--- config.mk ---
export PLATFORM = asap7
export DESIGN_NAME = verifuck_stdin_rx
export DESIGN_NICKNAME = d
export VERILOG_FILES = /design/src/rtl/verifuck_stdin_rx.sv
export SDC_FILE = /design/constraint.sdc
export NUM_CORES = 1
export LEC_CHECK = 0
export ABC_AREA = 1
export BUFFER_PORTS_ARGS = -buffer_cell BUFx2_ASAP7_75t_R
export CAP_MARGIN = 30
export CORE_MARGIN = 2.5
export CORE_UTILIZATION = 45
export CORNER = TC
export DETAILED_ROUTE_END_ITERATION = 10
export PLACE_DENSITY_LB_ADDON = 0.05
export SLEW_MARGIN = 20
export SYNTH_ARGS = -nofsm -noshare
export SYNTH_HDL_FRONTEND = slang
export SYNTH_SLANG_ARGS = --single-unit
--- constraint.sdc ---
# times in ps, capacitances in fF
create_clock -name clk -period 350 [get_ports clk]
set_input_delay 0 -clock clk [delete_from_list [all_inputs] [get_ports clk]]
set_output_delay 0 -clock clk [all_outputs]
set_load 2 [all_outputs]
--- src/rtl/verifuck_stdin_rx.sv ---
// verifuck_stdin_rx: 8N1 UART receiver feeding a small stdin FIFO.
// The CPU pops bytes through a valid/read handshake. Overrun and framing
// errors are sticky until reset.
module verifuck_stdin_rx #(
    parameter int UART_RX_BAUD = 16,
    parameter int FIFO_DEPTH   = 4
) (
    input  logic       clk,
    input  logic       rst,
    input  logic       uart_rx_pin,
    output logic [7:0] stdin,
    output logic       stdin_valid,
    input  logic       stdin_rd,
    output logic       rx_busy,
    output logic       overrun_err,
    output logic       frame_err
);

    localparam int CNT_W = $clog2(UART_RX_BAUD);
    localparam int PTR_W = $clog2(FIFO_DEPTH);
    localparam logic [CNT_W-1:0] HALF_M1 = CNT_W'((UART_RX_BAUD >> 1) - 1);
    localparam logic [CNT_W-1:0] FULL_M1 = CNT_W'(UART_RX_BAUD - 1);

    typedef enum logic [2:0] {
        IDLE      = 3'd0,
        START     = 3'd1,
        DATA      = 3'd2,
        STOP      = 3'd3,
        WAIT_HIGH = 3'd4
    } state_t;

    logic             rx_meta_q, rx_s_q;
    state_t           state_q, state_d;
    logic [CNT_W-1:0] cnt_q, cnt_d;
    logic [2:0]       idx_q, idx_d;
    logic [7:0]       shift_q, shift_d;
    logic             push_req, ferr_set;

    logic [7:0]       mem_q [FIFO_DEPTH];
    logic [PTR_W:0]   wptr_q, rptr_q;
    logic [7:0]       stdin_q;
    logic             valid_q, ovr_q, ferr_q;
    logic             empty, full, pop, push;

    // Two-flop synchroniser on the asynchronous serial line, idling high.
    always_ff @(posedge clk) begin
        if (rst) begin
            rx_meta_q <= 1'b1;
            rx_s_q    <= 1'b1;
        end else begin
            rx_meta_q <= uart_rx_pin;
            rx_s_q    <= rx_meta_q;
        end
    end

    // Receiver state, bit timer, bit index and shift register.
    always_ff @(posedge clk) begin
        if (rst) begin
            state_q <= IDLE;
            cnt_q   <= '0;
            idx_q   <= '0;
            shift_q <= '0;
        end else begin
            state_q <= state_d;
            cnt_q   <= cnt_d;
            idx_q   <= idx_d;
            shift_q <= shift_d;
        end
    end

    // Next-state logic: each state counts down to zero, then samples rx_s.
    always_comb begin
        state_d  = state_q;
        cnt_d    = cnt_q;
        idx_d    = idx_q;
        shift_d  = shift_q;
        push_req = 1'b0;
        ferr_set = 1'b0;
        unique case (state_q)
            IDLE: begin
                if (!rx_s_q) begin
                    state_d = START;
                    cnt_d   = HALF_M1;
                end
            end
            START: begin
                if (cnt_q != '0) begin
                    cnt_d = cnt_q - 1'b1;
                end else if (!rx_s_q) begin
                    state_d = DATA;
                    idx_d   = '0;
                    cnt_d   = FULL_M1;
                end else begin
                    state_d = IDLE;  // start bit did not hold: glitch
                end
            end
            DATA: begin
                if (cnt_q != '0) begin
                    cnt_d = cnt_q - 1'b1;
                end else begin
                    shift_d = {rx_s_q, shift_q[7:1]};
                    cnt_d   = FULL_M1;
                    if (idx_q == 3'd7) state_d = STOP;
                    else               idx_d   = idx_q + 3'd1;
                end
            end
            STOP: begin
                if (cnt_q != '0) begin
                    cnt_d = cnt_q - 1'b1;
                end else if (rx_s_q) begin
                    push_req = 1'b1;
                    state_d  = IDLE;  // back at mid-stop-bit, ready for next start
                end else begin
                    ferr_set = 1'b1;
                    state_d  = WAIT_HIGH;
                end
            end
            WAIT_HIGH: begin
                // A held-low line (break) must not look like a string of start bits.
                if (rx_s_q) state_d = IDLE;
            end
            default: state_d = IDLE;
        endcase
    end

    assign empty = (wptr_q == rptr_q);
    assign full  = (wptr_q[PTR_W-1:0] == rptr_q[PTR_W-1:0]) && (wptr_q[PTR_W] != rptr_q[PTR_W]);
    // stdin_valid lags the pointers by a cycle; the empty guard keeps a
    // held stdin_rd from popping past the last entry during that cycle.
    assign pop   = stdin_rd && valid_q && !empty;
    // A pop on the same edge frees the slot, so a full FIFO can still accept.
    assign push  = push_req && (!full || pop);

    // FIFO storage, pointers, registered head/valid and sticky error flags.
    always_ff @(posedge clk) begin
        if (rst) begin
            for (int i = 0; i < FIFO_DEPTH; i++) mem_q[i] <= '0;
            wptr_q  <= '0;
            rptr_q  <= '0;
            stdin_q <= '0;
            valid_q <= 1'b0;
            ovr_q   <= 1'b0;
            ferr_q  <= 1'b0;
        end else begin
            if (push) begin
                mem_q[wptr_q[PTR_W-1:0]] <= shift_q;
                wptr_q <= wptr_q + 1'b1;
            end
            if (pop) rptr_q <= rptr_q + 1'b1;
            stdin_q <= mem_q[rptr_q[PTR_W-1:0]];
            valid_q <= !empty;
            if (push_req && !push) ovr_q  <= 1'b1;
            if (ferr_set)          ferr_q <= 1'b1;
        end
    end

    assign stdin       = stdin_q;
    assign stdin_valid = valid_q;
    assign rx_busy     = (state_q != IDLE);
    assign overrun_err = ovr_q;
    assign frame_err   = ferr_q;

endmodule
# Yosys cells after proc, flatten, opt, wreduce, memory -nomap -nowiden

Memory sizes are Yosys's and may differ from the RTL's. A register that Yosys moved wholly into a read port is not among the register bits.
Index checks and enable logic that the tools add are counted.
W data, S select, Z words.

Add/sub/neg operators: 4
Equality and inequality tests: 18
Mux-type cells: 34
Bitwise logic cells: 1
Reduce and logical (&&, ||, !) cells: 19

Operators with widths:

| kind                  | count |
|---|---|
| $mux W3               | 11 |
| $mux W4               | 5 |
| $ne A2 B2 Y1 const B  | 9 |
| $pmux W4 S4           | 1 |
| $pmux W3 S5           | 1 |
| $mux W1               | 12 |
| $add A3 B1 Y3 const B | 3 |
| $mux W8               | 1 |
| $reduce_bool A4 Y1    | 2 |
| $reduce_or A8 Y1      | 1 |
| $eq A3 B2 Y1 const B  | 2 |
| $eq A3 B3 Y1 const B  | 2 |
| $pmux W3 S2           | 1 |
| $reduce_and A6 Y1     | 1 |
| $logic_and A1 B1 Y1   | 5 |
| $reduce_and A5 Y1     | 1 |
| $mux W2               | 2 |
| $reduce_and A4 Y1     | 1 |
| $sub A4 B1 Y4 const B | 1 |
| $eq A3 B1 Y1 const B  | 1 |
| $eq A3 B3 Y1          | 1 |
| $logic_not A1 Y1      | 3 |
| $logic_not A3 Y1      | 1 |
| $ne A3 B3 Y1 const B  | 1 |
| 7 further kinds       | 7 |

Flip-flop bits (word level): 29
Bits in writable memories: 32
Input port bits: 4
Output and inout port bits: 12
Word-level logic and storage cells: 88
Memories kept: 1

Memory list:

| memory | words | bits a word | rd ports | clocked after Yosys merged registers in | wr ports | line | source |
|---|---|---|---|---|---|---|---|
| mem_q  | 4     | 8           | 1        | 1                                       | 4        | 39   | `logic [7:0] mem_q [FIFO_DEPTH];` |

# Depth between registers and ports, before layout

Gate-level depths: netlist of run 1.

Depth in word-level cells: 10
Gate-level depth with buffers: 8
Depth with buffers taken out: 8

# Worst setup path before layout of run 1

Ideal clock, no wire load.

Kind: register -> register
From: register cnt_q[0]
To: register wptr_q[2]
Setup time: 20.7 ps
Arrival time: 257.9 ps
Data required time: 329.3 ps
Slack: 71.3 ps
Stages on the path, launching flop included: 8
Path buffers: 0
Period minus slack after synthesis: 278.7 ps
Cell sequence: DFFHQNx1 -> NAND2x2 -> NOR2x2 -> NAND3x2 -> NOR2x2 -> AOI21x1 -> NOR2x1 -> NOR2x1

Longest elaborated chain between the ends: 4

RTL lines:

| what                     | line | source |
|---|---|---|
| start: declaration       | 34   | `logic [CNT_W-1:0] cnt_q, cnt_d;` |
| start signal: assignment | 65   | `cnt_q <= cnt_d;` |
| $reduce_bool A4 Y1       | 108  | `if (cnt_q != '0) begin` |
| $mux W1                  | 108  |  |
| $mux W1                  | 79   | `unique case (state_q)` |
| $logic_and A1 B1 Y1      | 132  | `assign push = push_req && (!full \|\| pop);` |
| end signal: assignment   | 147  | `wptr_q <= wptr_q + 1'b1;` |
| end: declaration         | 40   | `logic [PTR_W:0] wptr_q, rptr_q;` |

Every way passes these cells.
A chain may end at the register's enable or synchronous reset.

==> results.md, run 1 <==
- The internal power of the cells totals 341 uW.
- The leakage power figure is 51.0 nW.
- The arrival time at the worst endpoint is 350 ps.
- The total setup buffers inserted after CTS is 0.
- The number of I/O pins is 16.
- Together, buffers and inverters on the worst path number 0.
- The mapped cell area is 53.0 um2.
- The number of antenna cells inserted is 0.
- The clock reaches the later pin of the worst-skew pair after 63 ps.
- The height of the die is 15.9 um.
- The number of nets with antenna violations after detailed routing is 0.
- The placer's final routability congestion estimate is 0.522.
- The largest fanout on the critical path is 10.
- The area of the placeable core is 114 um2.
- The die is 15.9 um wide.
- Global routing used 10.5% of the available M2 tracks.
- The routed design could run at a clock period as short as 300 ps.
- The die covers 251 um2.
- The highest attainable clock frequency is 3.33 GHz.
- The worst setup path is captured at a flip-flop.
- From synthesis to final layout, the design area changed by 9.47%.
- The number of maximum-capacitance violations is 0.
- Global routing consumed, over all layers together, 4.58% of the routing resources.
- The first detailed-routing pass ran for 2 iterations.
- After technology mapping, the gate count stands at 418.
- The busiest layer in global routing is M2.
- In the global route stage, M3 resource usage came out at 8.56%.
- For this design the total switching power over the nets is 133 uW.
- The count of final max-slew check failures is 0.
- In this run the clock root is driven by a BUFx4_ASAP7_75t_R.
- The share of the Yosys chip area taken by registers is 38.0%.
- The overall power after layout is 474 uW.
- Per report_power, the combinational group accounts for 15.1% of the total.
- The switching portion of total power is 28.1%.
- The number of remaining DRC errors is 0.
- Once layout is complete, the cells apart from fillers number 524.
- The tree built by TritonCTS fans out to 69 sinks.
- Setup violations remaining at the end of the flow were counted as 0.
- In this run, the clock network consumes 33.4% of the power.
- The signal on the critical path passes through NAND2x2, NOR2x2, NAND3x2, NOR2x2, AOI21x1, NAND2x1, NAND2x1.
- The pin count of the biggest net entering global routing is 20.
- Setup repair after global routing left no endpoint under its margin.
- In this run the tool buffered the top-level ports with 15 buffer cells.
- The run finished with clean final reports.
- The kind of cell with the highest combined delay along the critical path is simple AND/OR/NAND/NOR gates.
- For this run, the number of Yosys warnings is 1.
- The final worst setup slack is 49.5 ps.
- Across the routed clock network, the largest skew measured is 3.38 ps.
- After detailed routing, the average wire length per cell comes to 1.73 um.
- The standard cell with the maximum stage delay on the critical path is DFFHQNx1_ASAP7_75t_R.
- Of the cells placed in the final design, the portion with a size suffix greater than 1 is 19.3%.
- Wires add up to 906 um.
- The HPWL after detailed placement is 642 um.
- The global-route wire length before repair is 1450 um.
- The clock passes through at most 2 buffers.
- Timing analysis after detailed placement gives a worst setup slack of 48.4 ps.
- The effective utilization at floorplan is 46.6%.
- The DRC marker count from the first detailed-route iteration is 57.
- The total overflow left after global routing is 0.
- The synthesized area per cell is 0.127 um2.
- The detailed-route vias per instance is 6.14.
- The maximum level of the CTS H-tree is 3.
- For this design the ratio of total power to cell area is 8180 mW/mm2.
- The count of endpoints failing hold in the final timing report was 0.
- Measured against its own limit, the worst slew margin works out to 58.0%.
- The flip-flop and latch count after synthesis is 69.
- Across the VDD grid, the largest voltage drop is 4.80 mV.
- The share of total power dissipated in sequential elements is 51.6%.
- The total nets after synthesis is 422.
- In this run the worst hold path is classified as primary input to flip-flop.
- The number of distinct library cells after synthesis is 25.
- Clock tree synthesis inserted a total of 9 buffers.
- The final layout contains 446 nets.
- The via count of the first global-routing pass is 2954.
- The startpoint kind of the worst setup timing path is a flip-flop.
- Including well taps, the total number of placed cells is 503.
- The period utilization is 85.8%.
- The slew at the pin closest to its max-slew limit is 135 ps.
- After clock tree synthesis, the clock-pin slew on the worst setup and hold paths is 22 ps.
- The final sum of negative setup slack is 0 ps.
- The floorplan row count is 39.
- The clock tree from TritonCTS is done.
- The worst-case register-to-register setup slack is 50 ps.
- The data required time of the critical path is 400 ps.
- The category of the critical setup timing path is flip-flop to flip-flop.
- The total number of vias is 3219.
- The final cell utilization of the core is 51.0%.
- The largest incremental delay on the critical path is 72 ps.
- The global-route M4 utilization is 2.19%.
-- synth_stat cells --
| master | n | area, um2 |
|---|---|---|
| XOR2x2_ASAP7_75t_R | 4 | 0.642 |
| BUFx2_ASAP7_75t_R | 12 | 0.875 |
| OR2x2_ASAP7_75t_R | 2 | 0.175 |
| BUFx3_ASAP7_75t_R | 5 | 0.437 |
| AO21x1_ASAP7_75t_R | 38 | 3.32 |
| NOR3x2_ASAP7_75t_R | 1 | 0.292 |
| OA211x2_ASAP7_75t_R | 8 | 0.933 |
| INVx1_ASAP7_75t_R | 69 | 3.02 |
| NAND3x2_ASAP7_75t_R | 1 | 0.292 |
| INVx2_ASAP7_75t_R | 2 | 0.117 |
| NOR2x1_ASAP7_75t_R | 14 | 1.22 |
| AOI21x1_ASAP7_75t_R | 25 | 2.92 |
| OA21x2_ASAP7_75t_R | 6 | 0.612 |
| NOR3x1_ASAP7_75t_R | 1 | 0.160 |
| NAND2x2_ASAP7_75t_R | 2 | 0.292 |
| XNOR2x2_ASAP7_75t_R | 2 | 0.321 |
| OAI21x1_ASAP7_75t_R | 13 | 1.52 |
| NAND3x1_ASAP7_75t_R | 38 | 6.09 |
| AND3x1_ASAP7_75t_R | 5 | 0.437 |
| DFFHQNx1_ASAP7_75t_R | 69 | 20.1 |
| XNOR2x1_ASAP7_75t_R | 2 | 0.350 |
| OR3x1_ASAP7_75t_R | 3 | 0.262 |
| NAND2x1_ASAP7_75t_R | 83 | 7.26 |
| AND2x2_ASAP7_75t_R | 10 | 0.875 |
| NOR2x2_ASAP7_75t_R | 3 | 0.437 |
-- cell families after synthesis --
group	count (synthesis)	synth area share [%]
AND/OR/NAND/NOR	163	33.6
flip-flops	69	38.0
buffers and inverters	88	8.39
AO/OA/AOI/OAI	90	17.6
XOR/XNOR	8	2.48
-- worst min-delay path, delay by kind of cell --
kind	cells	cell delay [ps]
AO/OA/AOI/OAI	1	10
buffers and inverters	3	71
-- power by group through the flow --
stage / clock, mW / sequential [mW] / combinational, mW
2_1_floorplan: 0 / 0.254 / 0.0658
3_3_place_gp: 0 / 0.254 / 0.0708
3_5_place_dp: 0 / 0.254 / 0.0706
4_1_cts: 0.163 / 0.245 / 0.0719
5_1_grt: 0.170 / 0.245 / 0.0749
6_report: 0.158 / 0.245 / 0.0716
-- layout by cell type, fill, tap and decap left out, types with 2 or more instances in the layout --
cell type              n
AND2x2_ASAP7_75t_R    10
AND3x1_ASAP7_75t_R     5
AO21x1_ASAP7_75t_R    38
AOI21x1_ASAP7_75t_R   25
BUFx2_ASAP7_75t_R     23
BUFx3_ASAP7_75t_R      7
BUFx4_ASAP7_75t_R      9
BUFx4f_ASAP7_75t_R     3
BUFx6f_ASAP7_75t_R     2
DFFHQNx1_ASAP7_75t_R  69
INVx1_ASAP7_75t_R     69
INVx2_ASAP7_75t_R      2
NAND2x1_ASAP7_75t_R   83
NAND2x2_ASAP7_75t_R    2
NAND3x1_ASAP7_75t_R   38
NOR2x1_ASAP7_75t_R    14
NOR2x2_ASAP7_75t_R     3
OA211x2_ASAP7_75t_R    8
OA21x2_ASAP7_75t_R     6
OAI21x1_ASAP7_75t_R   13
OR2x2_ASAP7_75t_R      2
OR3x1_ASAP7_75t_R      3
XNOR2x1_ASAP7_75t_R    2
XNOR2x2_ASAP7_75t_R    2
XOR2x2_ASAP7_75t_R     4
-- flip-flops by register name, indices dropped and copies added, names as in the netlist --
| name | flops |
|---|---|
| rx_meta_q | 1 |
| state_q | 3 |
| mem_q | 32 |
| overrun_err | 1 |
| rptr_q | 3 |
| frame_err | 1 |
| shift_q | 8 |
| cnt_q | 4 |
| stdin_valid | 1 |
| rx_s_q | 1 |
| stdin | 8 |
| idx_q | 3 |
| wptr_q | 3 |
-- timing repair --
| action | CTS | global route |
|---|---|---|
| hold buffers | 6 | 0 |
| endpoints found under the hold margin | 4 | 0 |
| gates resized for setup | 0 | 0 |
-- cell type report --
cell class,count,area [um2]
Multi-Input combinational cell,261,28.4
Clock buffer,15,1.62
Tap cell,78,2.27
Timing Repair Buffer,30,2.43
Fill cell,591,55.7
Inverter,71,3.13
Sequential cell,69,20.1
-- path summary, 6_finish.rpt --
path                              start               endpoint  cells after the start
hold reg to reg    rx_meta_q$_SDFF_PP1_      rx_s_q$_SDFF_PP1_                      1
hold / removal                      rst    stdin[4]$_SDFF_PP0_                      4
setup / recovery  cnt_q[0]$_SDFFE_PP0P_  mem_q[3][4]$_DFFE_PP_                      7
setup reg to reg  cnt_q[0]$_SDFFE_PP0P_  mem_q[3][4]$_DFFE_PP_                      7
-- metal layers --
metal  up-vias  wire length [um]
M4          15                62
M1        1359                 -
M6           0                 0
M7           -                 0
M5           0                12
M2        1744               407
M3         101               424
-- through the flow --
| step | hold slack, ps | instance area (um2) |
|---|---|---|
| after CTS | 2.44 | 58.0 |
| after floorplan | 10.1 | 53.0 |
| final | 6.37 | 58.0 |
| after global routing | 3.66 | 58.0 |
| after detailed placement | 27.6 | 55.9 |
| after global placement | 27.4 | 55.9 |
No activity file was read; power rests on OpenSTA's default activity.
==> run 2: changes to the inputs <==
--- a/config.mk
+++ b/config.mk
@@ -9,7 +9,7 @@
 export BUFFER_PORTS_ARGS = -buffer_cell BUFx2_ASAP7_75t_R
 export CAP_MARGIN = 30
 export CORE_MARGIN = 2.5
-export CORE_UTILIZATION = 45
+export CORE_UTILIZATION = 40
 export CORNER = TC
 export DETAILED_ROUTE_END_ITERATION = 10
 export PLACE_DENSITY_LB_ADDON = 0.05
==> run 2 against run 1 <==
  * Combinational power about the same
  * Final cell count up 0.95%
  * Final area up 1.2%
  * Critical path type unchanged
  * Largest power group unchanged
==> results.md, run 2 (synthesis results as in run 1) <==
- The run finished with clean final reports.
- The detailed-route vias per instance is 6.12 (-0.30%).
- The worst clock skew is 3.98 ps (+0.602 ps).
- The die span in x is 16.5 um (+4.2%).
- The height of the die is 16.5 um (+4.2%).
- The detailed-routing iteration count for the pre-antenna-repair pass is 4 (+2).
- The instance count along the most critical hold path came to 5 (+1).
- The startpoint identified for the worst register-to-register timing path is cnt_q[0]$_SDFFE_PP0P_.
- The total setup buffers inserted after CTS is 0 (unchanged).
- The total routing usage reported by global routing came to 4.60% (+0.014 points).
- The final sum of negative setup slack came to 0 ps (unchanged).
- The area of the placeable core is 127 um2 (+11%).
- The number of input and output port buffers inserted is 15 (unchanged).
- The total clock sinks is 69 (unchanged).
- The critical path goes through NAND2x2, NOR2x2, NAND3x2, NOR2x2, AOI21x1, NAND2x1, NAND2x1.
- The placer's final routability congestion estimate came to 0.533 (+2.1%).
- The total CTS buffers is 9 (unchanged).
- The worst hold path terminates at rx_meta_q$_SDFF_PP1_.
- The highest attainable clock frequency came to 3.33 GHz (about the same).
- TritonCTS built the clock tree.
- The flip-flop count of the largest register, all copies and words added is 32 (unchanged).
- The floorplan row count is 41 (+5.1%).
- The critical path is of the flip-flop to flip-flop type.
- The largest fanout on the critical path was 10 (unchanged).
- The global-route wire length before repair came to 1550 um (+7.3%).
- The worst max-slew margin expressed relative to the limit is 57.8% (-0.19 points).
- The maximum level of the CTS H-tree is 3 (unchanged).
- The proportion of layout cells with a drive suffix above 1 is 19.5% (+0.18 points).
- The minimum clock period is 300 ps (-0.259 ps).
- The area of the die came to 273 um2 (+8.5%).
- The startpoint kind of the worst setup timing path is a flip-flop.
- For this design, the slowest cell found on the critical path is DFFHQNx1_ASAP7_75t_R.
- In this run the critical register-to-register path is captured at mem_q[3][7]$_DFFE_PP_.
- The pin count of the biggest net entering global routing came to 34 (+70%).
- The cell depth of the worst flop-to-flop path is 7 (unchanged).
- The total setup violations reported at the end of the flow came to 0 (unchanged).
- The number of antenna cells inserted is 0 (unchanged).
- The number of I/O pins was 16 (unchanged).
- The final-stage net count was 446 (unchanged).
- The clock slew seen by the registers of the worst setup and hold paths was 22 ps (about the same).
- The source of the worst hold timing path is uart_rx_pin.
- The count of final max-slew check failures is 0 (unchanged).
- The worst hold path class is primary input to flip-flop.
- The leakage power figure is 52.0 nW (+1.8%).
- The clock latency on the worst-skew pair was 63 ps (about the same).
- Setup repair after global routing left no endpoint under its margin.
- The final routed wirelength across all metal layers was 979 um (+8.1%).
- The largest incremental delay on the critical path was 73 ps (about the same).
- The effective utilization at floorplan is 41.8% (-4.8 points).
- The hold-fix buffer count after cts is 6 (unchanged).
- The count of endpoints failing hold in the final timing report was 0 (unchanged).
- The maximum root-to-sink buffer count is 2 (unchanged).
- The cell chosen for the clock root is BUFx4_ASAP7_75t_R.
- The largest register by flop count is mem_q.
- In the layout the commonest cells are 83 x NAND2x1_ASAP7_75t_R, 69 x INVx1_ASAP7_75t_R, 69 x DFFHQNx1_ASAP7_75t_R.
- The slew at the pin closest to its max-slew limit is 135 ps (+0.612 ps).
- The arrival time at the worst endpoint came to 351 ps (about the same).
- The DRC marker count from the first detailed-route iteration is 92 (+61%).
- The number of remaining DRC errors was 0 (unchanged).
- The number of nets with antenna violations after detailed routing is 0 (unchanged).
- The half-perimeter wire length after detailed placement is 668 um (+4.0%).
- The period utilization is 85.8% (about the same).
- The average routed wire per standard cell came to 1.85 um (+7.0%).
- The total grt overflow is 0 (unchanged).
- The number of maximum-capacitance violations is 0 (unchanged).
- The data required time of the critical path came to 401 ps (about the same).
- The largest voltage drop on the vdd net is 3.56 mV (-26%).
- The smallest hold slack is 9.37 ps (+3.00 ps).
- Leaving out fill and tap cells, the most frequent cell in the layout is NAND2x1_ASAP7_75t_R.
- The area growth from synthesis to layout is 10.8%.
- The via count of the first global-routing pass came to 2952 (-0.068%).
- The worst-case register-to-register setup slack is 50 ps (about the same).
- The post-cts repair resize count was 0 (unchanged).
- The kind of end point of the critical path is a flip-flop.
- The areal power density over the cells is 8890 mW/mm2 (+8.7%).
- The total number of vias is 3240 (+0.65%).
==> run 2: changes by cell type in the layout (fill, tap and decap cells not counted), sizes merged <==
cell / delta
BUF: +1
==> run 2: how the worst max path moves through the flow <==
stage,startpoint,endpoint,depth (start not counted)
after detailed placement,cnt_q[0]$_SDFFE_PP0P_,wptr_q[2]$_SDFFE_PP0P_,7
after global routing,cnt_q[0]$_SDFFE_PP0P_,mem_q[3][7]$_DFFE_PP_,7
after floorplan,cnt_q[0]$_SDFFE_PP0P_,wptr_q[2]$_SDFFE_PP0P_,7
after global placement,cnt_q[0]$_SDFFE_PP0P_,wptr_q[2]$_SDFFE_PP0P_,7
after CTS,cnt_q[0]$_SDFFE_PP0P_,mem_q[3][5]$_DFFE_PP_,7
final,cnt_q[0]$_SDFFE_PP0P_,mem_q[3][7]$_DFFE_PP_,7
==> run 2: final cells by class <==
class / count / area, um2
Clock buffer: 16 / 2.27
Multi-Input combinational cell: 261 / 28.4
Fill cell: 650 / 68.0
Timing Repair Buffer: 30 / 2.38
Tap cell: 82 / 2.39
Sequential cell: 69 / 20.1
Inverter: 71 / 3.13
==> run 2: report_power, final <==
part	total, mW	switching (mW)	internal (mW)
logic	0.0717	0.0486	0.0231
clock network	0.206	0.0825	0.123
registers	0.245	0.00582	0.239
==> run 2: stage by stage <==
step / worst slack [ps] / power (mW) / instances / util, % / cell area [um2]
finish: 49.8 / 0.522 / 529 / 46.3 / 58.7
global placement: 53.1 / 0.325 / 507 / 44.2 / 56.0
global route: 37.3 / 0.537 / 529 / 46.3 / 58.7
floorplan: 71.3 / 0.320 / 418 / - / 53.0
CTS: 50.4 / 0.526 / 529 / 46.3 / 58.7
detailed placement: 48.9 / 0.325 / 507 / 44.2 / 56.0
==> run 2: worst max-delay path: cells and delay by family, from the launching register on <==
kind               cells  cell delay [ps]
and+or+nand+nor        6              152
AOI/OAI and AO/OA      1               58
DFF                    1               73
==> run 2: layer usage <==
metal  GRT usage (%)  up-vias  share of wire (%)  routed length (um)
M1                 -     1360                  -                   -
M7                 0        -                  0                   0
M6                 0        0                  0                   0
M4              2.18       11                7.9                  77
M3              7.97      113                 44                 430
M2              11.5     1756                 47                 458
M5             0.844        0                1.2                  12
==> run 3: changes to the inputs <==
--- a/config.mk
+++ b/config.mk
@@ -5,7 +5,6 @@
 export SDC_FILE = /design/constraint.sdc
 export NUM_CORES = 1
 export LEC_CHECK = 0
-export ABC_AREA = 1
 export BUFFER_PORTS_ARGS = -buffer_cell BUFx2_ASAP7_75t_R
 export CAP_MARGIN = 30
 export CORE_MARGIN = 2.5
==> run 3 against run 2 <==
  * Non-clock buffer count is 3 lower
  * Via count is 10% lower
  * Largest cell class unchanged
  * Clock-buffer cell count is 2 lower
  * Critical path type unchanged
==> results.md, run 3 <==
- The flow ran to the end, and the final reports show no timing, DRC or antenna violations.
- The number of maximum-capacitance violations came to 0 (unchanged).
- The arrival time at the worst endpoint is 331 ps (-20 ps).
- The synthesis-to-layout area growth is 7.51%.
- The maximum level of the CTS H-tree is 3 (unchanged).
- The post-route non-filler standard cell count came to 463 (-12%).
- The worst clock skew is 4.10 ps (+0.120 ps).
- The count of mapped cells out of synthesis came to 371 (-11%).
- The clock slew seen by the registers of the worst setup and hold paths is 21 ps (about the same).
- The placer's final routability congestion estimate was 0.520 (-2.5%).
- The detailed-route vias per instance is 6.30 (+2.8%).
- By area the synthesized netlist is led by DFFHQNx1_ASAP7_75t_R 42%, OA211x2_ASAP7_75t_R 9.6%, NAND2x1_ASAP7_75t_R 8.3%.
- The commonest non-fill, non-tap cell in the layout is DFFHQNx1_ASAP7_75t_R.
- The areal power density over the cells was 8330 mW/mm2 (-6.3%).
- The number of nets with antenna violations after detailed routing is 0 (unchanged).
- The total setup buffers inserted after CTS was 0 (unchanged).
- The synthesized area per cell is 0.128 um2 (+0.76%).
- The total nets after synthesis came to 375 (-11%).
- The proportion of power drawn by flip-flops and latches is 56.1% (+9.2 points).
- The area of the placeable core was 114 um2 (-10%).
- The global-route wire length before repair is 1280 um (-18%).
- The minimum setup slack after placement is 67.4 ps (+18.4 ps).
- The mapped cell area came to 47.4 um2 (-11%).
- Summed over all instances, the cell type with the most area after synthesis is DFFHQNx1_ASAP7_75t_R.
- The hold-fix buffer count after cts is 6 (unchanged).
- The worst max-slew margin expressed relative to the limit is 64.1% (+6.3 points).
- The total routing usage reported by global routing came to 3.94% (-0.66 points).
- The switching power summed over all nets is 96.4 uW (-30%).
- The M4 wirelength from detailed routing came to 37 um (-52%).
- The total grt overflow is 0 (unchanged).
- The detailed-routing iteration count for the pre-antenna-repair pass was 4 (unchanged).
- The top-area cell type share of the netlist area was 42.5% (+4.5 points).
- The top cell types in the final layout, fill and taps aside, are 69 x DFFHQNx1_ASAP7_75t_R, 48 x INVx1_ASAP7_75t_R, 45 x NAND2x1_ASAP7_75t_R.
- The kind of end point of the critical path is a flip-flop.
- The clock power share is 37.9% (-1.5 points).
- The number of input and output port buffers inserted was 15 (unchanged).
- The wire length on M3 is 353 um (-18%).
- The maximum root-to-sink buffer count is 2 (unchanged).
- The share of flip-flops with an asynchronous set or reset after synthesis is 0% (unchanged).
- The number of remaining DRC errors was 0 (unchanged).
- The final routed wirelength across all metal layers is 805 um (-18%).
- The startpoint kind of the worst setup timing path is a flip-flop.
- The leakage power figure is 49.6 nW (-4.5%).
- The total setup violations reported at the end of the flow was 0 (unchanged).
- The DRC marker count from the first detailed-route iteration is 67 (-27%).
- The number of distinct library cells after synthesis was 25 (unchanged).
- The flip-flop count of the largest register, all copies and words added is 32 (unchanged).
- The placed instance count is 443 (-13%).
- The largest fanout on the critical path was 17 (+7).
- The final worst setup slack is 69.6 ps (+19.9 ps).
- The cell area after placement was 48.9 um2 (-13%).
- The number of antenna cells inserted was 0 (unchanged).
- The total CTS buffers is 9 (unchanged).
- The total clock sinks came to 69 (unchanged).
- The area of the die came to 252 um2 (-7.4%).
- The post-synthesis sequential area ratio is 42.5% (+4.5 points).
- The total number of vias came to 2915 (-10%).
- The count of final max-slew check failures is 0 (unchanged).
- The highest attainable clock frequency is 3.57 GHz (+7.1%).
- The category of the critical setup timing path is flip-flop to flip-flop.
- The standard cell with the maximum stage delay on the critical path is DFFHQNx1_ASAP7_75t_R.
- The post-cts repair resize count is 0 (unchanged).
- The number of fillers in the final layout is 621 (-4.5%).
- The clock latency on the worst-skew pair is 62 ps (-2 ps).
- The final-stage net count came to 386 (-13%).
- The largest voltage drop on the vdd net came to 4.04 mV (+13%).
- The largest incremental delay on the critical path is 71 ps (-2 ps).
- The flip-flop and latch count after synthesis was 69 (unchanged).
- The count of endpoints failing hold in the final timing report came to 0 (unchanged).
- The predominant post-synthesis flop cell is DFFHQNx1_ASAP7_75t_R.
- The design area is 50.9 um2 (-13%).
- The period utilization was 80.1% (-5.7 points).
- The most numerous cell in the Yosys netlist is DFFHQNx1_ASAP7_75t_R.
- In this run the worst hold path is classified as primary input to flip-flop.
- The effective utilization at floorplan is 41.7% (-0.14 points).
- The height of the die is 15.9 um (-3.8%).
- The design internal power was 328 uW (-15%).
- The switching portion of total power came to 22.7% (-3.5 points).
- The via count of the first global-routing pass was 2541 (-14%).
- Setup repair after global routing left no endpoint under its margin.
- The floorplan row count is 39 (-4.9%).
- The half-perimeter wire length after detailed placement came to 570 um (-15%).
- The die span in x came to 15.9 um (-3.8%).
- The signal on the critical path passes through INVx1, AND4x1, OA211x2, XNOR2x2, AND2x2.
- The proportion of layout cells with a drive suffix above 1 is 29.9% (+10 points).
- Counting flops per register, the top entry is mem_q.
- The combinational power share came to 6.1% (-7.6 points).
- The number of warnings issued by yosys is 1 (unchanged).
- TritonCTS built the clock tree.
- The slew at the pin closest to its max-slew limit is 115 ps (-20.3 ps).
- The detailed-routing wirelength on M2 is 391 um (-15%).
- In this run the clock root is driven by a BUFx4_ASAP7_75t_R.
- The data required time of the critical path is 400 ps (about the same).
- The number of I/O pins is 16 (unchanged).
- The pin count of the biggest net entering global routing is 35 (+2.9%).
- The minimum clock period was 280 ps (-19.9 ps).
- The commonest cells after synthesis are 69 x DFFHQNx1_ASAP7_75t_R, 48 x INVx1_ASAP7_75t_R, 45 x NAND2x1_ASAP7_75t_R.
- The average routed wire per standard cell is 1.74 um (-6.1%).
- The final sum of negative setup slack came to 0 ps (unchanged).
-- run 3: changes by cell type after synthesis, sizes merged, moves of 17 or more --
cell,change
NAND2,-40
OR3,+17
OA211,+31
INV,-23
NAND3,-39
AO21,-25
AOI21,-21
-- run 3: area by class of cell --
class	instances	area [um2]	share of cell area, %
clock buffers	14	1.63	3.21
inverters	48	2.10	4.12
multi-input cells	227	22.8	44.7
flip-flops and latches	69	20.1	39.5
well taps	78	2.27	4.46
repair buffers	27	2.06	4.04
-- run 3: final timing paths --
| check | start | to | slack [ps] | cells past startpoint |
|---|---|---|---|---|
| setup / recovery | state_q[1]$_SDFFE_PP0P_ | wptr_q[2]$_SDFFE_PP0P_ | 70 | 5 |
| hold / removal | uart_rx_pin | rx_meta_q$_SDFF_PP1_ | 10 | 5 |
| hold reg to reg | rx_meta_q$_SDFF_PP1_ | rx_s_q$_SDFF_PP1_ | 44 | 1 |
| setup reg to reg | state_q[1]$_SDFFE_PP0P_ | wptr_q[2]$_SDFFE_PP0P_ | 70 | 5 |
-- run 3: per-layer routing --
metal | track usage (%) | vias up
M1 | - | 1259
M4 | 1.10 | 18
M6 | 0 | 0
M3 | 6.79 | 76
M2 | 9.96 | 1560
M7 | 0 | -
M5 | 1.44 | 2
-- run 3: logic make-up (layout without fill, tap and decap cells) --
logic type                after synthesis  count (layout)  synth area share [%]
AOI/OAI and AO/OA                      95              95                  22.3
and+or+nand+nor                       126             126                  23.7
buffers and inverters                  75              89                  9.51
xor gates and xnor gates                6               6                  2.03
DFF                                    69              69                  42.5
-- run 3: worst max-delay path, delay by kind of cell, from the launching register on --
| family | cells | cell delay (ps) |
|---|---|---|
| AO/OA/AOI/OAI | 1 | 62 |
| buffers and inverters | 1 | 32 |
| flip-flops | 1 | 71 |
| XOR/XNOR | 1 | 39 |
| AND/OR/NAND/NOR | 2 | 63 |
-- run 3: power groups by stage --
stage | logic, mW | registers, mW | clock network (mW)
CTS | 0.0261 | 0.238 | 0.164
floorplan | 0.0243 | 0.247 | 0
global route | 0.0273 | 0.238 | 0.171
finish | 0.0258 | 0.238 | 0.161
global placement | 0.0250 | 0.248 | 0
detailed placement | 0.0249 | 0.248 | 0
-- run 3: per-stage QoR --
| step | utilization, % | hold WS [ps] | total power, mW |
|---|---|---|---|
| after floorplan | - | 10.1 | 0.271 |
| after global placement | 43.0 | 26.6 | 0.273 |
| after detailed placement | 43.0 | 26.7 | 0.273 |
| after CTS | 44.8 | 8.25 | 0.428 |
| after global routing | 44.8 | 6.58 | 0.436 |
| final | 44.8 | 9.53 | 0.424 |
